===== config.mk =====
export PLATFORM = asap7
export DESIGN_NAME = cluster_event_fifo_reader_flat
export DESIGN_NICKNAME = d
export VERILOG_FILES = /design/src/rtl/cluster_event_fifo_reader_pkg.sv /design/src/rtl/cluster_event_fifo_reader_if.sv /design/src/rtl/cluster_event_fifo_reader_sync.sv /design/src/rtl/cluster_event_fifo_reader.sv /design/src/flat_wrapper.sv
export SDC_FILE = /design/constraint.sdc
export NUM_CORES = 1
export LEC_CHECK = 0
export BUFFER_PORTS_ARGS = -buffer_cell BUFx2_ASAP7_75t_R
export CORE_ASPECT_RATIO = 1.1
export CORE_MARGIN = 1
export CORE_UTILIZATION = 50
export CORNER = TC
export DETAILED_ROUTE_END_ITERATION = 8
export GPL_ROUTABILITY_DRIVEN = 0
export PLACE_DENSITY = 0.9
export RECOVER_POWER = 25
export SETUP_SLACK_MARGIN = 2.0
export SLEW_MARGIN = 20
export SYNTH_ARGS = -nofsm -noshare
export SYNTH_HDL_FRONTEND = slang
export SYNTH_SLANG_ARGS = --single-unit

===== constraint.sdc =====
# times in ps, capacitances in fF
create_clock -name clk_i -period 340 [get_ports clk_i]
set_input_delay 34 -clock clk_i [delete_from_list [all_inputs] [get_ports clk_i]]
set_output_delay 34 -clock clk_i [all_outputs]
set_load 10 [all_outputs]

===== src/rtl/cluster_event_fifo_reader_pkg.sv =====
// cluster_evt_fifo_pkg: shared definitions for the SoC->cluster event FIFO.
// Holds the default geometry agreed with the SoC-side writer, the pointer
// type, and width-generic gray/binary conversions.
// The conversions work on a 32-bit container. Callers zero-extend the input
// and truncate the result. Leading zeros do not disturb either transform,
// so the functions are correct for any pointer width up to 32.
package cluster_evt_fifo_pkg;

  localparam int DEF_LOG_DEPTH  = 3;
  localparam int DEF_EVNT_WIDTH = 8;

  // Pointer type for the default geometry: one extra MSB marks the wrap lap.
  typedef logic [DEF_LOG_DEPTH:0] evt_ptr_t;

  function automatic logic [31:0] bin2gray(input logic [31:0] b);
    return b ^ (b >> 1);
  endfunction

  function automatic logic [31:0] gray2bin(input logic [31:0] g);
    logic [31:0] b;
    b[31] = g[31];
    for (int i = 30; i >= 0; i--) b[i] = b[i+1] ^ g[i];
    return b;
  endfunction

endpackage


===== src/rtl/cluster_event_fifo_reader_if.sv =====
// cluster_event_fifo_reader_if: bus between the SoC-side FIFO writer/storage
// and the cluster-side reader, plus the event valid/ready stream.
//   async_wptr_i  gray write pointer (SoC domain)
//   async_data_i  writer-held buffer entries (SoC domain)
//   async_rptr_o  gray read pointer returned to the writer
//   evt_valid_o / evt_data_o / evt_ready_i  event stream to the consumer
// Signal suffixes are relative to the reader.
// Modports:
//   master  the reader side
//   slave   the writer/consumer side
interface cluster_event_fifo_reader_if
  import cluster_evt_fifo_pkg::*;
#(
  parameter int LOG_DEPTH  = DEF_LOG_DEPTH,
  parameter int EVNT_WIDTH = DEF_EVNT_WIDTH
);
  logic [LOG_DEPTH:0]                           async_wptr_i;
  logic [2**LOG_DEPTH-1:0][EVNT_WIDTH-1:0]      async_data_i;
  logic [LOG_DEPTH:0]                           async_rptr_o;
  logic                                         evt_valid_o;
  logic [EVNT_WIDTH-1:0]                        evt_data_o;
  logic                                         evt_ready_i;

  modport master (
    input  async_wptr_i, async_data_i, evt_ready_i,
    output async_rptr_o, evt_valid_o, evt_data_o
  );

  modport slave (
    output async_wptr_i, async_data_i, evt_ready_i,
    input  async_rptr_o, evt_valid_o, evt_data_o
  );
endinterface


===== src/rtl/cluster_event_fifo_reader_sync.sv =====
// evt_ptr_sync: SYNC_STAGES-deep flop chain that brings a gray-coded pointer
// into the local clock domain. Reset is synchronous and active-high.
//   clk_i, rst_i  clock / reset
//   async_i       pointer from the foreign domain
//   sync_o        synchronized pointer (last stage)
// SYNC_STAGES must be at least 2.
module evt_ptr_sync #(
  parameter int W           = 4,
  parameter int SYNC_STAGES = 2
) (
  input  logic         clk_i,
  input  logic         rst_i,
  input  logic [W-1:0] async_i,
  output logic [W-1:0] sync_o
);
  logic [SYNC_STAGES-1:0][W-1:0] stg;

  always_ff @(posedge clk_i) begin
    if (rst_i) begin
      stg <= '0;
    end else begin
      stg[0] <= async_i;
      for (int i = 1; i < SYNC_STAGES; i++) stg[i] <= stg[i-1];
    end
  end

  assign sync_o = stg[SYNC_STAGES-1];
endmodule


===== src/rtl/cluster_event_fifo_reader.sv =====
// cluster_event_fifo_reader: cluster-side read endpoint of the SoC->cluster
// event dual-clock FIFO. It performs four jobs:
//   - synchronizes the writer's gray pointer,
//   - detects non-empty,
//   - pops entries into a registered valid/ready output stage,
//   - returns its own gray read pointer.
// Ports:
//   clk_i, rst_i  cluster clock; synchronous active-high reset
//   bus           cluster_event_fifo_reader_if.master (pointers, data, event stream)
//   fill_level_o  entries still in the buffer (optional)
// Optional feature: `define CLUSTER_EVT_FIFO_FILL_LEVEL_EN adds the
// registered fill_level_o output. When it is undefined, the port and its
// logic do not exist.
module cluster_event_fifo_reader
  import cluster_evt_fifo_pkg::*;
#(
  parameter int LOG_DEPTH   = DEF_LOG_DEPTH,
  parameter int EVNT_WIDTH  = DEF_EVNT_WIDTH,
  parameter int SYNC_STAGES = 2
) (
  input  logic                         clk_i,
  input  logic                         rst_i,
  cluster_event_fifo_reader_if.master  bus
`ifdef CLUSTER_EVT_FIFO_FILL_LEVEL_EN
  ,
  output logic [LOG_DEPTH:0]           fill_level_o
`endif
);
  localparam int PW = LOG_DEPTH + 1;

  logic [PW-1:0] wptr_sync, wptr_bin, rptr_bin, rptr_nxt;
  logic          empty, pop;

  evt_ptr_sync #(.W(PW), .SYNC_STAGES(SYNC_STAGES)) u_wptr_sync (
    .clk_i   (clk_i),
    .rst_i   (rst_i),
    .async_i (bus.async_wptr_i),
    .sync_o  (wptr_sync)
  );

  assign wptr_bin = PW'(gray2bin(32'(wptr_sync)));
  // Compare at full width. The MSB separates laps, so equality means empty.
  assign empty    = (wptr_bin == rptr_bin);
  // Refill the output register when it is free or is being drained now.
  assign pop      = !empty && (!bus.evt_valid_o || bus.evt_ready_i);
  assign rptr_nxt = rptr_bin + PW'(1);

  // The slot is handed back to the writer at pop time. Its word has already
  // been copied into evt_data_o, so the writer may overwrite the slot.
  always_ff @(posedge clk_i) begin
    if (rst_i) begin
      rptr_bin         <= '0;
      bus.async_rptr_o <= '0;
      bus.evt_valid_o  <= 1'b0;
      bus.evt_data_o   <= '0;
    end else if (pop) begin
      bus.evt_data_o   <= bus.async_data_i[rptr_bin[LOG_DEPTH-1:0]];
      bus.evt_valid_o  <= 1'b1;
      rptr_bin         <= rptr_nxt;
      bus.async_rptr_o <= PW'(bin2gray(32'(rptr_nxt)));
    end else if (bus.evt_ready_i && bus.evt_valid_o) begin
      bus.evt_valid_o  <= 1'b0;
    end
  end

`ifdef CLUSTER_EVT_FIFO_FILL_LEVEL_EN
  // Counts against the post-edge read pointer, so the word just moved into
  // the output register is not counted.
  always_ff @(posedge clk_i) begin
    if (rst_i) fill_level_o <= '0;
    else       fill_level_o <= wptr_bin - (pop ? rptr_nxt : rptr_bin);
  end
`endif
endmodule


===== src/flat_wrapper.sv =====
// flat-port wrapper written by rule: the top's interface ports become plain ports
module cluster_event_fifo_reader_flat import cluster_evt_fifo_pkg::*;
#(
  parameter int LOG_DEPTH   = DEF_LOG_DEPTH,
  parameter int EVNT_WIDTH  = DEF_EVNT_WIDTH,
  parameter int SYNC_STAGES = 2
)
  (clk_i, rst_i, bus_async_wptr_i, bus_async_data_i, bus_evt_ready_i, bus_async_rptr_o, bus_evt_valid_o, bus_evt_data_o);
  cluster_event_fifo_reader_if #(.LOG_DEPTH(LOG_DEPTH), .EVNT_WIDTH(EVNT_WIDTH)) bus_i ();
  input  logic clk_i;
  input  logic rst_i;
  input wire logic [$bits(bus_i.async_wptr_i)-1:0] bus_async_wptr_i;
  input wire logic [$bits(bus_i.async_data_i)-1:0] bus_async_data_i;
  input wire logic [$bits(bus_i.evt_ready_i)-1:0] bus_evt_ready_i;
  output wire logic [$bits(bus_i.async_rptr_o)-1:0] bus_async_rptr_o;
  output wire logic [$bits(bus_i.evt_valid_o)-1:0] bus_evt_valid_o;
  output wire logic [$bits(bus_i.evt_data_o)-1:0] bus_evt_data_o;
  assign bus_i.async_wptr_i = bus_async_wptr_i;
  assign bus_i.async_data_i = bus_async_data_i;
  assign bus_i.evt_ready_i = bus_evt_ready_i;
  assign bus_async_rptr_o = bus_i.async_rptr_o;
  assign bus_evt_valid_o = bus_i.evt_valid_o;
  assign bus_evt_data_o = bus_i.evt_data_o;
  cluster_event_fifo_reader #(.LOG_DEPTH(LOG_DEPTH), .EVNT_WIDTH(EVNT_WIDTH), .SYNC_STAGES(SYNC_STAGES)) u_core (.clk_i(clk_i), .rst_i(rst_i), .bus(bus_i));
endmodule

==> results of run 1 <==
## through the flow
step | instances | utilization [%]
detailed placement | 363 | 63.0
global placement | 363 | 63.0
floorplan | 243 | -
global route | 371 | 64.1
finish | 371 | 64.1
CTS | 371 | 64.1
## worst min-delay path: stages
cell and delay [ps]:
BUFx2 15, BUFx2 17, AND2x2 17
## metal layers
layer	track usage [%]	routed length, um
M7	0	0
M6	0	0
M5	4.58	51
M4	3.58	70
M3	17.4	302
M2	15.5	174
## where the power goes
group | switching (uW) | leakage, uW | total, uW | internal, uW
clock network | 26.3 | 0.000281 | 36.7 | 10.5
registers | 11.9 | 0.00548 | 120 | 108
logic | 130 | 0.0205 | 229 | 99.6
## synth_stat cells, drive strengths merged
| cell | instances |
|---|---|
| NAND3 | 1 |
| XNOR2 | 4 |
| AO31 | 3 |
| OA21 | 3 |
| INV | 51 |
| NAND2 | 32 |
| OR4 | 3 |
| AO21 | 3 |
| XOR2 | 1 |
| OR5 | 1 |
| AND3 | 7 |
| AOI21 | 2 |
| OA211 | 35 |
| OR3 | 22 |
| AOI211 | 8 |
| OAI21 | 1 |
| BUF | 21 |
| NOR3 | 1 |
| AND5 | 8 |
| NOR2 | 5 |
| AND2 | 6 |
| DFFHQN | 24 |
| OR2 | 1 |
## worst min-delay path by stage
stage / from / end / slack, ps
6_report: bus_async_wptr_i[1] / u_core.u_wptr_sync.stg[1]$_SDFF_PP0_ / 12
3_3_place_gp: u_core.u_wptr_sync.stg[2]$_SDFF_PP0_ / u_core.u_wptr_sync.sync_o[2]$_SDFF_PP0_ / 49
2_1_floorplan: rst_i / u_core.bus.evt_data_o[0]$_SDFFE_PP0P_ / 30
4_1_cts: bus_async_wptr_i[2] / u_core.u_wptr_sync.stg[2]$_SDFF_PP0_ / 12
3_5_place_dp: u_core.u_wptr_sync.stg[0]$_SDFF_PP0_ / u_core.u_wptr_sync.sync_o[0]$_SDFF_PP0_ / 50
5_1_grt: bus_async_wptr_i[1] / u_core.u_wptr_sync.stg[1]$_SDFF_PP0_ / 11
## area by class of cell
cell class	count	area share (%)
clock inverter	1	0.216
inverter	51	6.65
tap	56	4.84
timing repair buffer	89	19.5
multi-input combinational	147	47.4
sequential	24	20.8
clock buffer	3	0.648
## repair_timing
action | in CTS | in global routing
hold buffers | 4 | 0
gates resized for setup | 0 | 0
setup buffers | 0 | 0
endpoints found under the setup margin | 0 | 0
hold endpoints to repair | 4 | 0
## cells by family (layout without fill, tap and decap cells)
family | count (synthesis) | count (layout) | synth area share [%]
xor+xnor | 5 | 5 | 3.02
buf+inv | 72 | 144 | 15.0
flops | 24 | 24 | 25.9
compound gates | 55 | 55 | 26.3
simple gates | 87 | 87 | 29.8
## state kept, by name, summed over array words and instances, names as in the netlist
signal,count
u_core.bus.evt_data_o,8
u_core.u_wptr_sync.stg,4
u_core.u_wptr_sync.sync_o,4
u_core.bus.async_rptr_o,3
u_core.bus.evt_valid_o,1
u_core.rptr_bin,4
==> flow_summary_export.csv, run 1 <==
group,metric,value,unit
layout,fin_nets,387,
synthesis,synthDistinctLibCells,29,
clocking,clockBufferDepth,2,
layout,drive_gt1_share,47.0,%
worst_setup_path,max_stage_delay,70,ps
synthesis,syn_nets,314,
timing,period_minus_slack,296,ps
floorplanning,die_area,87.6,sq um
route,drt_pre_antenna_iters,3,
route,wl_per_cell,1.61,um
layout,n_fill_cell,272,
worst_setup_path,critPathTopFamily,"compound AO/OA/AOI/OAI gates",
worst_setup_path,r2r_slack,44,ps
pwr,power_density,11400,mW/mm^2
global_route,grt_pass1_vias,2304,
synthesis,yosys_warnings,1,
layout,final_common_cell,"BUFx2",
clocking,htreeDepth,1,
layout,ff_latch_area,7.01,sq um
worst_setup_path,criticalPathCategory,"flip-flop to flip-flop",
timing,hold_slack,11.6,ps
synthesis,yosys.area.top_type,"DFFHQNx1",
global_route,grt_pass1_wl,964,um
route,drt-vias-per-instance,6.35,
timing,fmax,3380,MHz
timing,relSlewSlack,55.9,%
floorplanning,start_util,51.4,%
pwr,ir_drop,3.23,mV
hold_path,holdPathStages,3,
layout,diodes,0,
route,drt_wl_total,598,um
floorplanning,chipWidth,9.01,um
timing,rsz0062_at_grt,"false",
synthesis,yosysSeqAreaShare,25.9,%
hold_path,worst_hold_path_type,"primary input to flip-flop",
synthesis,synthCells,243,
layout,area_growth,24.7,%
route,drt_iter0_drc,62,
floorplanning,pin_count,84,
layout,finalInstanceArea,33.8,sq um
clocking,root_buffer,"BUFx2",
global_route,grt_overflow,0,
timing,fin_tns_setup,0,ps
placement,dpl_cell_area,33.2,sq um
layout,multiInputGateArea,16.0,sq um
worst_setup_path,cp.arrival,346,ps
worst_setup_path,end_kind,"flip-flop",
worst_setup_path,reg2regPathDepth,5,
worst_setup_path,cp.depth,5,
worst_setup_path,worstPathRequired,390,ps
route,drtAntennaViolNets,0,
flow_run,max-cap-violations,0,
placement,io_buffers,83,
worst_setup_path,cp-endpoint,"u_core.bus.async_rptr_o[2]$_SDFFE_PP0P_",
synthesis,synth_area,27.1,sq um
floorplanning,die_height,9.72,um
timing,timing.final.crit_share,86.9,%
outcome,run_status,"finished clean",
placement,dp_slack,67.3,ps
timing,fin_worst_skew,5.17,ps
synthesis,ys_ff_latch,24,
placement,place_hpwl,482,um
clocking,cts_tree,"built",
route,num_vias,2357,
floorplanning,core_area,52.7,sq um
worst_setup_path,critPathLaunch,"u_core.rptr_bin[0]$_SDFFE_PP0P_",
timing,finalSetupViolCount,0,
worst_setup_path,crit_fanout,69,
worst_setup_path,crit_chain,"BUFx6f, OA21x2, XNOR2x2, OR4x1, OA211x2",
worst_setup_path,r2r-start,"u_core.rptr_bin[0]$_SDFFE_PP0P_",
synthesis,synth_area_per_cell,0.111,sq um
worst_setup_path,start_kind,"flip-flop",
timing,finalMaxSlewViolations,0,
global_route,grt_max_degree,70,
pwr,totalPowerFinal,386,uW
layout,mostFrequentLayoutCells,"BUFx2, INVx1, OA211x2, NAND2x1, DFFHQNx1",
global_route,grt_usage,8.42,%
timing,worst_slack,44.4,ps
pwr,p_leak,0.0262,uW
route,drcViolationCount,0,
worst_setup_path,cp.buffers_inverters,1,
timing,worstMarginPinSlew,141,ps
worst_setup_path,reg2reg_to,"u_core.bus.async_rptr_o[2]$_SDFFE_PP0P_",
clocking,cts.sinks,24,
floorplanning,row_count,28,
worst_setup_path,cp_slowest_cell,"DFFHQNx2",
synthesis,synth_area_leaders,"DFFHQNx1, OA211x2, NAND2x1, INVx1, OR3x1",
timing,final-hold-violation-count,0,
clocking,path_clk_slew,43,ps
clocking,cts-buffers-inserted,3,
synthesis,synth_top_cell_area_share,25.9,%
clocking,clk_latency,50,ps
Note: power is estimated with default switching activity, not from simulation.
==> run 2, diff against run 1 <==
ABC_AREA = 1   (was not set)
==> run 2 against run 1 <==
Compared with the run above:
- via count down 11%
- sequential share of layout area up 0.092 points
- clock skew down 1.1 ps
- combinational power up 31%
- power up 19%
- sequential power about the same
- flip-flop and latch count unchanged
- critical path depth up 2
- critical path type unchanged
- critical endpoint is now u_core.bus.async_rptr_o[1]$_SDFFE_PP0P_
- largest cell class unchanged
- largest power group unchanged
==> flow_summary_export.csv, run 2 <==
group,metric,value,unit
outcome,run_status,"finished clean",
timing,fin_worst_skew,4.05,ps
timing,relSlewSlack,62.9,%
placement,io_buffers,83,
synthesis,synth-main-ff-cell,"DFFHQNx1",
route,drtAntennaViolNets,0,
worst_setup_path,max_stage_delay,70,ps
timing,final-hold-violation-count,0,
floorplanning,die_area,84.6,sq um
hold_path,min_to,"u_core.u_wptr_sync.stg[0]$_SDFF_PP0_",
pwr,power_density,13700,mW/mm^2
synthesis,yosysSeqAreaShare,27.0,%
flow_run,max-cap-violations,0,
worst_setup_path,cp.arrival,329,ps
worst_setup_path,critPathTopFamily,"simple AND/OR/NAND/NOR gates",
clocking,path_clk_slew,40,ps
pwr,seqPwrFrac,26.2,%
global_route,grt_max_degree,21,
global_route,grt_overflow,0,
global_route,grt_pass1_vias,2069,
worst_setup_path,worstPathRequired,378,ps
clocking,cts.sinks,24,
timing,finalMaxSlewViolations,0,
timing,rsz0062_at_grt,"false",
layout,final_common_cell,"BUFx2",
pwr,intPower,250,uW
route,route.m4.wl,79,um
synthesis,yosys_warnings,1,
synthesis,synthDistinctLibCells,18,
clocking,cts_hold_buf,4,
layout,largest_reg_flops,8,
clocking,root_buffer,"BUFx2",
floorplanning,chipWidth,8.86,um
pwr,clkPwrFrac,8.6,%
synthesis,async_flop_share,0,%
floorplanning,pin_count,84,
floorplanning,die_height,9.55,um
synthesis,synth_area_leaders,"DFFHQNx1, OAI21x1, OA21x2, NAND2x1, AOI21x1",
pwr,swShare,45.5,%
worst_setup_path,reg2reg_to,"u_core.bus.async_rptr_o[1]$_SDFFE_PP0P_",
pwr,p_switching,209,uW
route,wl_m3,230,um
clocking,cts_setup_buffers,0,
synthesis,synthCells,213,
worst_setup_path,cp.buffers_inverters,1,
layout,fin_util,67.6,%
clocking,cts-buffers-inserted,3,
worst_setup_path,cp_common_cell,"NAND2x1",
clocking,clk_latency,50,ps
layout,drive_gt1_share,48.6,%
timing,worstMarginPinSlew,119,ps
hold_path,worst_hold_path_type,"primary input to flip-flop",
synthesis,ys_top_cells_by_count,"OA21x2, OAI21x1, NAND2x1",
layout,diodes,0,
pwr,ir_drop,3.10,mV
timing,fin_tns_setup,0,ps
worst_setup_path,start_kind,"flip-flop",
layout,fin_nets,368,
clocking,clockBufferDepth,2,
worst_setup_path,r2r_slack,49,ps
route,drt-vias-per-instance,6.00,
route,num_vias,2099,
hold_path,min_from,"bus_async_wptr_i[0]",
layout,top_register,"u_core.bus.evt_data_o",
worst_setup_path,end_kind,"flip-flop",
worst_setup_path,criticalPathCategory,"flip-flop to flip-flop",
hold_path,holdPathStages,3,
clocking,cts_resized,0,
synthesis,synth_top_cell_area_share,27.0,%
floorplanning,core_area,49.6,sq um
worst_setup_path,cp_slowest_cell,"DFFHQNx1",
placement,place_hpwl,447,um
placement,placed_cells_incl_taps,342,
synthesis,yosys.area.top_type,"DFFHQNx1",
synthesis,synth.most_common_cell,"OA21x2",
layout,mostFrequentLayoutCells,"BUFx2, OA21x2, OAI21x1, NAND2x1, DFFHQNx1",
timing,period_minus_slack,291,ps
synthesis,synth_area_per_cell,0.122,sq um
synthesis,syn_nets,284,
global_route,grt_usage,8.07,%
worst_setup_path,reg2regPathDepth,7,
worst_setup_path,crit_fanout,19,
worst_setup_path,r2r-start,"u_core.rptr_bin[0]$_SDFFE_PP0P_",
route,drcViolationCount,0,
pwr,p_leak,0.0279,uW
route,wl_m2,176,um
synthesis,ys_ff_latch,24,
timing,timing.final.crit_share,85.6,%
global_route,grt_pass1_wl,875,um
synthesis,synth_area,25.9,sq um
clocking,cts_tree,"built",
route,drt_iter0_drc,48,
layout,fin_cells,350,
route,drt_wl_total,530,um
timing,fmax,3430,MHz
route,wl_per_cell,1.51,um
timing,finalSetupViolCount,0,
floorplanning,start_util,52.2,%
worst_setup_path,crit_chain,"BUFx3, NOR2x1, NAND2x1, NAND2x1, XOR2x2, NAND2x1, AOI21x1",
layout,area_growth,29.4,%
floorplanning,row_count,27,
route,drt_pre_antenna_iters,4,
clocking,htreeDepth,1,
pwr,power_frac_comb,65.2,%
[run 2: per-stage QoR]
stage	setup WS, ps	cell area, sq um	power (uW)	hold WS, ps
6_report	48.8	33.5	459	13.4
5_1_grt	37.1	33.5	476	11.0
4_1_cts	48.7	33.5	461	13.6
3_5_place_dp	56.1	32.9	425	49.3
3_3_place_gp	62.2	32.9	421	48.9
2_1_floorplan	73.9	25.9	384	41.0
[run 2: cell families after synthesis]
group	count (synthesis)	share of synthesized area, %
flops	24	27.0
buf+inv	36	8.50
xor+xnor	8	4.95
simple gates	44	15.1
compound gates	101	44.4
[run 2: cell type report]
type	instances	area (sq um)
Fill cell	253	16.1
Multi-Input combinational cell	153	16.7
Clock buffer	4	0.335
Sequential cell	24	7.00
Tap cell	54	1.57
Inverter	21	0.962
Timing Repair Buffer	94	6.95
[run 2: worst register-to-register path: cells and delay by family, from the launching register on]
family          cells  stage delay (ps)
xor+xnor            1               36
compound gates      1               14
buf+inv             1               41
simple gates        4              120
flops               1               70
[run 2: routing by layer]
layer | share of wire, % | GRT usage [%] | up-vias
M1 | - | - | 886
M2 | 33 | 15.1 | 1040
M3 | 43 | 14.6 | 137
M4 | 15 | 5.32 | 36
M5 | 8.1 | 4.91 | 0
M6 | 0 | 0 | 0
M7 | 0 | 0 | -
[run 2: power groups by stage]
stage	clock, uW	sequential, uW	combinational [uW]
finish	39.4	120	299
global route	42.3	121	312
CTS	39.6	120	301
detailed placement	0	124	300
global placement	0	124	297
floorplan	0	121	263
[run 2: how the worst max path moves through the flow]
stage	startpoint	end	slack [ps]	depth (start not counted)
2_1_floorplan	u_core.u_wptr_sync.sync_o[3]$_SDFF_PP0_	u_core.bus.evt_data_o[3]$_SDFFE_PP0P_	74	8
3_3_place_gp	u_core.rptr_bin[0]$_SDFFE_PP0P_	u_core.bus.async_rptr_o[1]$_SDFFE_PP0P_	62	7
6_report	u_core.rptr_bin[0]$_SDFFE_PP0P_	u_core.bus.async_rptr_o[1]$_SDFFE_PP0P_	49	7
5_1_grt	u_core.rptr_bin[0]$_SDFFE_PP0P_	u_core.bus.evt_data_o[0]$_SDFFE_PP0P_	37	8
3_5_place_dp	u_core.rptr_bin[0]$_SDFFE_PP0P_	u_core.bus.async_rptr_o[1]$_SDFFE_PP0P_	56	7
4_1_cts	u_core.rptr_bin[0]$_SDFFE_PP0P_	u_core.bus.evt_data_o[0]$_SDFFE_PP0P_	49	8
==> run 3, diff against run 2 <==
CAP_MARGIN = 20   (was not set)
CORE_UTILIZATION = 30   (was 50)
PLACE_DENSITY = 0.63   (was 0.9)
==> run 3 against run 2 <==
Compared with the run above:
- power fell by 0.45%
- critical path depth rose by 1
- sequential share of layout area shrank 0.30 points
- critical endpoint is now u_core.bus.evt_data_o[5]$_SDFFE_PP0P_
- first-iteration DRC count shrank 54%
- via count shrank 1.5%
- highest routed layer unchanged
- largest cell class unchanged
- core utilization decreased by 27 points
- critical path type unchanged
- clock skew rose by 0.93 ps
- setup slack gained 3.3 ps
==> flow_summary_export.csv, run 3 (synthesized netlist as in run 2, its figures left out) <==
group,metric,value,unit
placement,place_hpwl,498,um
placement,dp_slack,55.5,ps
pwr,power_density,13400,mW/mm^2
timing,fin_worst_skew,4.99,ps
timing,worst_slack,52.1,ps
route,wl_m3,249,um
timing,final-hold-violation-count,0,
layout,area_growth,31.3,%
pwr,p_switching,209,uW
timing,relSlewSlack,60.7,%
timing,hold_slack,16.7,ps
timing,period_minus_slack,288,ps
route,drt-vias-per-instance,5.65,
floorplanning,chipWidth,10.9,um
clocking,clk_latency,48,ps
clocking,clockBufferDepth,2,
layout,diodes,0,
worst_setup_path,cp_slowest_cell,"DFFHQNx1",
timing,fin_tns_setup,0,ps
flow_run,max-cap-violations,0,
pwr,clkPwrFrac,7.1,%
floorplanning,start_util,31.1,%
clocking,cts-buffers-inserted,3,
pwr,power_frac_comb,67.3,%
layout,fin_nets,369,
global_route,grt_pass1_wl,954,um
timing,rsz0062_at_grt,"false",
route,route.m4.wl,68,um
worst_setup_path,r2r_slack,52,ps
global_route,grt_overflow,0,
pwr,intPower,248,uW
global_route,grt_max_degree,21,
route,drt_pre_antenna_iters,2,
floorplanning,core_area,83.2,sq um
worst_setup_path,critPathLaunch,"u_core.rptr_bin[0]$_SDFFE_PP0P_",
pwr,ir_drop,2.60,mV
pwr,p_leak,0.0280,uW
global_route,grt_usage,5.77,%
worst_setup_path,end_kind,"flip-flop",
timing,finalSetupViolCount,0,
worst_setup_path,cp.arrival,322,ps
placement,io_buffers,83,
worst_setup_path,cp_common_cell,"NAND2x1",
timing,timing.final.crit_share,84.7,%
worst_setup_path,crit_chain,"BUFx3, INVx1, NOR2x1, AO22x1, OAI21x1, NAND2x1, NAND2x1, AOI21x1",
clocking,cts.sinks,24,
worst_setup_path,cp.buffers_inverters,2,
worst_setup_path,worstPathRequired,375,ps
clocking,path_clk_slew,35,ps
route,wl_per_cell,1.59,um
route,drt_iter0_drc,22,
floorplanning,row_count,35,
outcome,run_status,"finished clean",
layout,largest_reg_flops,8,
clocking,cts_tree,"built",
worst_setup_path,criticalPathCategory,"flip-flop to flip-flop",
pwr,seqPwrFrac,25.6,%
layout,drive_gt1_share,48.6,%
timing,worstMarginPinSlew,126,ps
layout,mostFrequentLayoutCells,"BUFx2, OA21x2, OAI21x1, NAND2x1, DFFHQNx1",
route,num_vias,2067,
pwr,swShare,45.7,%
worst_setup_path,cp.depth,8,
worst_setup_path,reg2reg_to,"u_core.bus.evt_data_o[5]$_SDFFE_PP0P_",
route,drtAntennaViolNets,0,
worst_setup_path,r2r-start,"u_core.rptr_bin[0]$_SDFFE_PP0P_",
hold_path,holdPathStages,3,
worst_setup_path,start_kind,"flip-flop",
worst_setup_path,cp-endpoint,"u_core.bus.evt_data_o[5]$_SDFFE_PP0P_",
layout,final_common_cell,"BUFx2",
worst_setup_path,max_stage_delay,62,ps
worst_setup_path,critPathTopFamily,"simple AND/OR/NAND/NOR gates",
floorplanning,pin_count,84,
layout,top_register,"u_core.bus.evt_data_o",
timing,finalMaxSlewViolations,0,
route,drt_wl_total,582,um
timing,fmax,3470,MHz
worst_setup_path,crit_fanout,20,
worst_setup_path,reg2regPathDepth,8,
route,wl_m2,226,um
pwr,totalPowerFinal,457,uW
route,drcViolationCount,0,
clocking,htreeDepth,1,
floorplanning,die_area,128,sq um
floorplanning,die_height,11.7,um
clocking,cts_setup_buffers,0,
hold_path,worst_hold_path_type,"primary input to flip-flop",
clocking,root_buffer,"BUFx2",
global_route,grt_pass1_vias,2126,
## run 3: changes by cell type in the layout (fill, tap and decap cells not counted)
cell    change
BUFx4f      -1
BUFx6f      +1
## run 3: worst register-to-register path, stage by stage, from the launching register on
cell and delay (ps):
DFFHQNx1 62, BUFx3 38, INVx1 34, NOR2x1 50
AO22x1 38, OAI21x1 12, NAND2x1 16, NAND2x1 13
AOI21x1 12
## run 3: how the worst min path moves through the flow
stage,start,to,slack (ps)
3_5_place_dp,u_core.u_wptr_sync.stg[1]$_SDFF_PP0_,u_core.u_wptr_sync.sync_o[1]$_SDFF_PP0_,49
4_1_cts,bus_async_wptr_i[2],u_core.u_wptr_sync.stg[2]$_SDFF_PP0_,15
6_report,bus_async_wptr_i[2],u_core.u_wptr_sync.stg[2]$_SDFF_PP0_,17
2_1_floorplan,bus_async_wptr_i[0],u_core.u_wptr_sync.stg[0]$_SDFF_PP0_,41
5_1_grt,bus_async_wptr_i[3],u_core.u_wptr_sync.stg[3]$_SDFF_PP0_,14
3_3_place_gp,u_core.u_wptr_sync.stg[0]$_SDFF_PP0_,u_core.u_wptr_sync.sync_o[0]$_SDFF_PP0_,49
## run 3: power groups by stage
stage	combinational, uW	clock [uW]	sequential, uW
2_1_floorplan	263	0	121
3_3_place_gp	308	0	121
3_5_place_dp	309	0	121
4_1_cts	311	33.4	117
5_1_grt	323	35.3	118
6_report	307	32.5	117
## run 3: layout make-up
type	instances	area [sq um]
Fill cell	452	49.1
Inverter	21	0.962
Clock buffer	3	0.219
Timing Repair Buffer	95	7.10
Tap cell	70	2.04
Multi-Input combinational cell	153	16.7
Sequential cell	24	7.00
## run 3: timing repair
item	in CTS	in global routing
endpoints found under the hold margin	4	0
resized for setup	0	0
hold buffers	4	0
## run 3: through the flow
step | cells | utilization [%] | area (sq um)
floorplan | 213 | - | 25.9
finish | 366 | 40.9 | 34.0
global placement | 359 | 40.3 | 33.5
CTS | 366 | 40.9 | 34.0
global route | 366 | 40.9 | 34.0
detailed placement | 359 | 40.3 | 33.5
## run 3: per-layer routing
layer | global-route usage, % | vias up | part of all wire [%]
M7 | 0 | - | 0
M6 | 0 | 0 | 0
M5 | 2.67 | 0 | 6.2
M4 | 3.03 | 37 | 12
M3 | 10.4 | 127 | 43
M2 | 12.3 | 1016 | 39
M1 | - | 887 | -
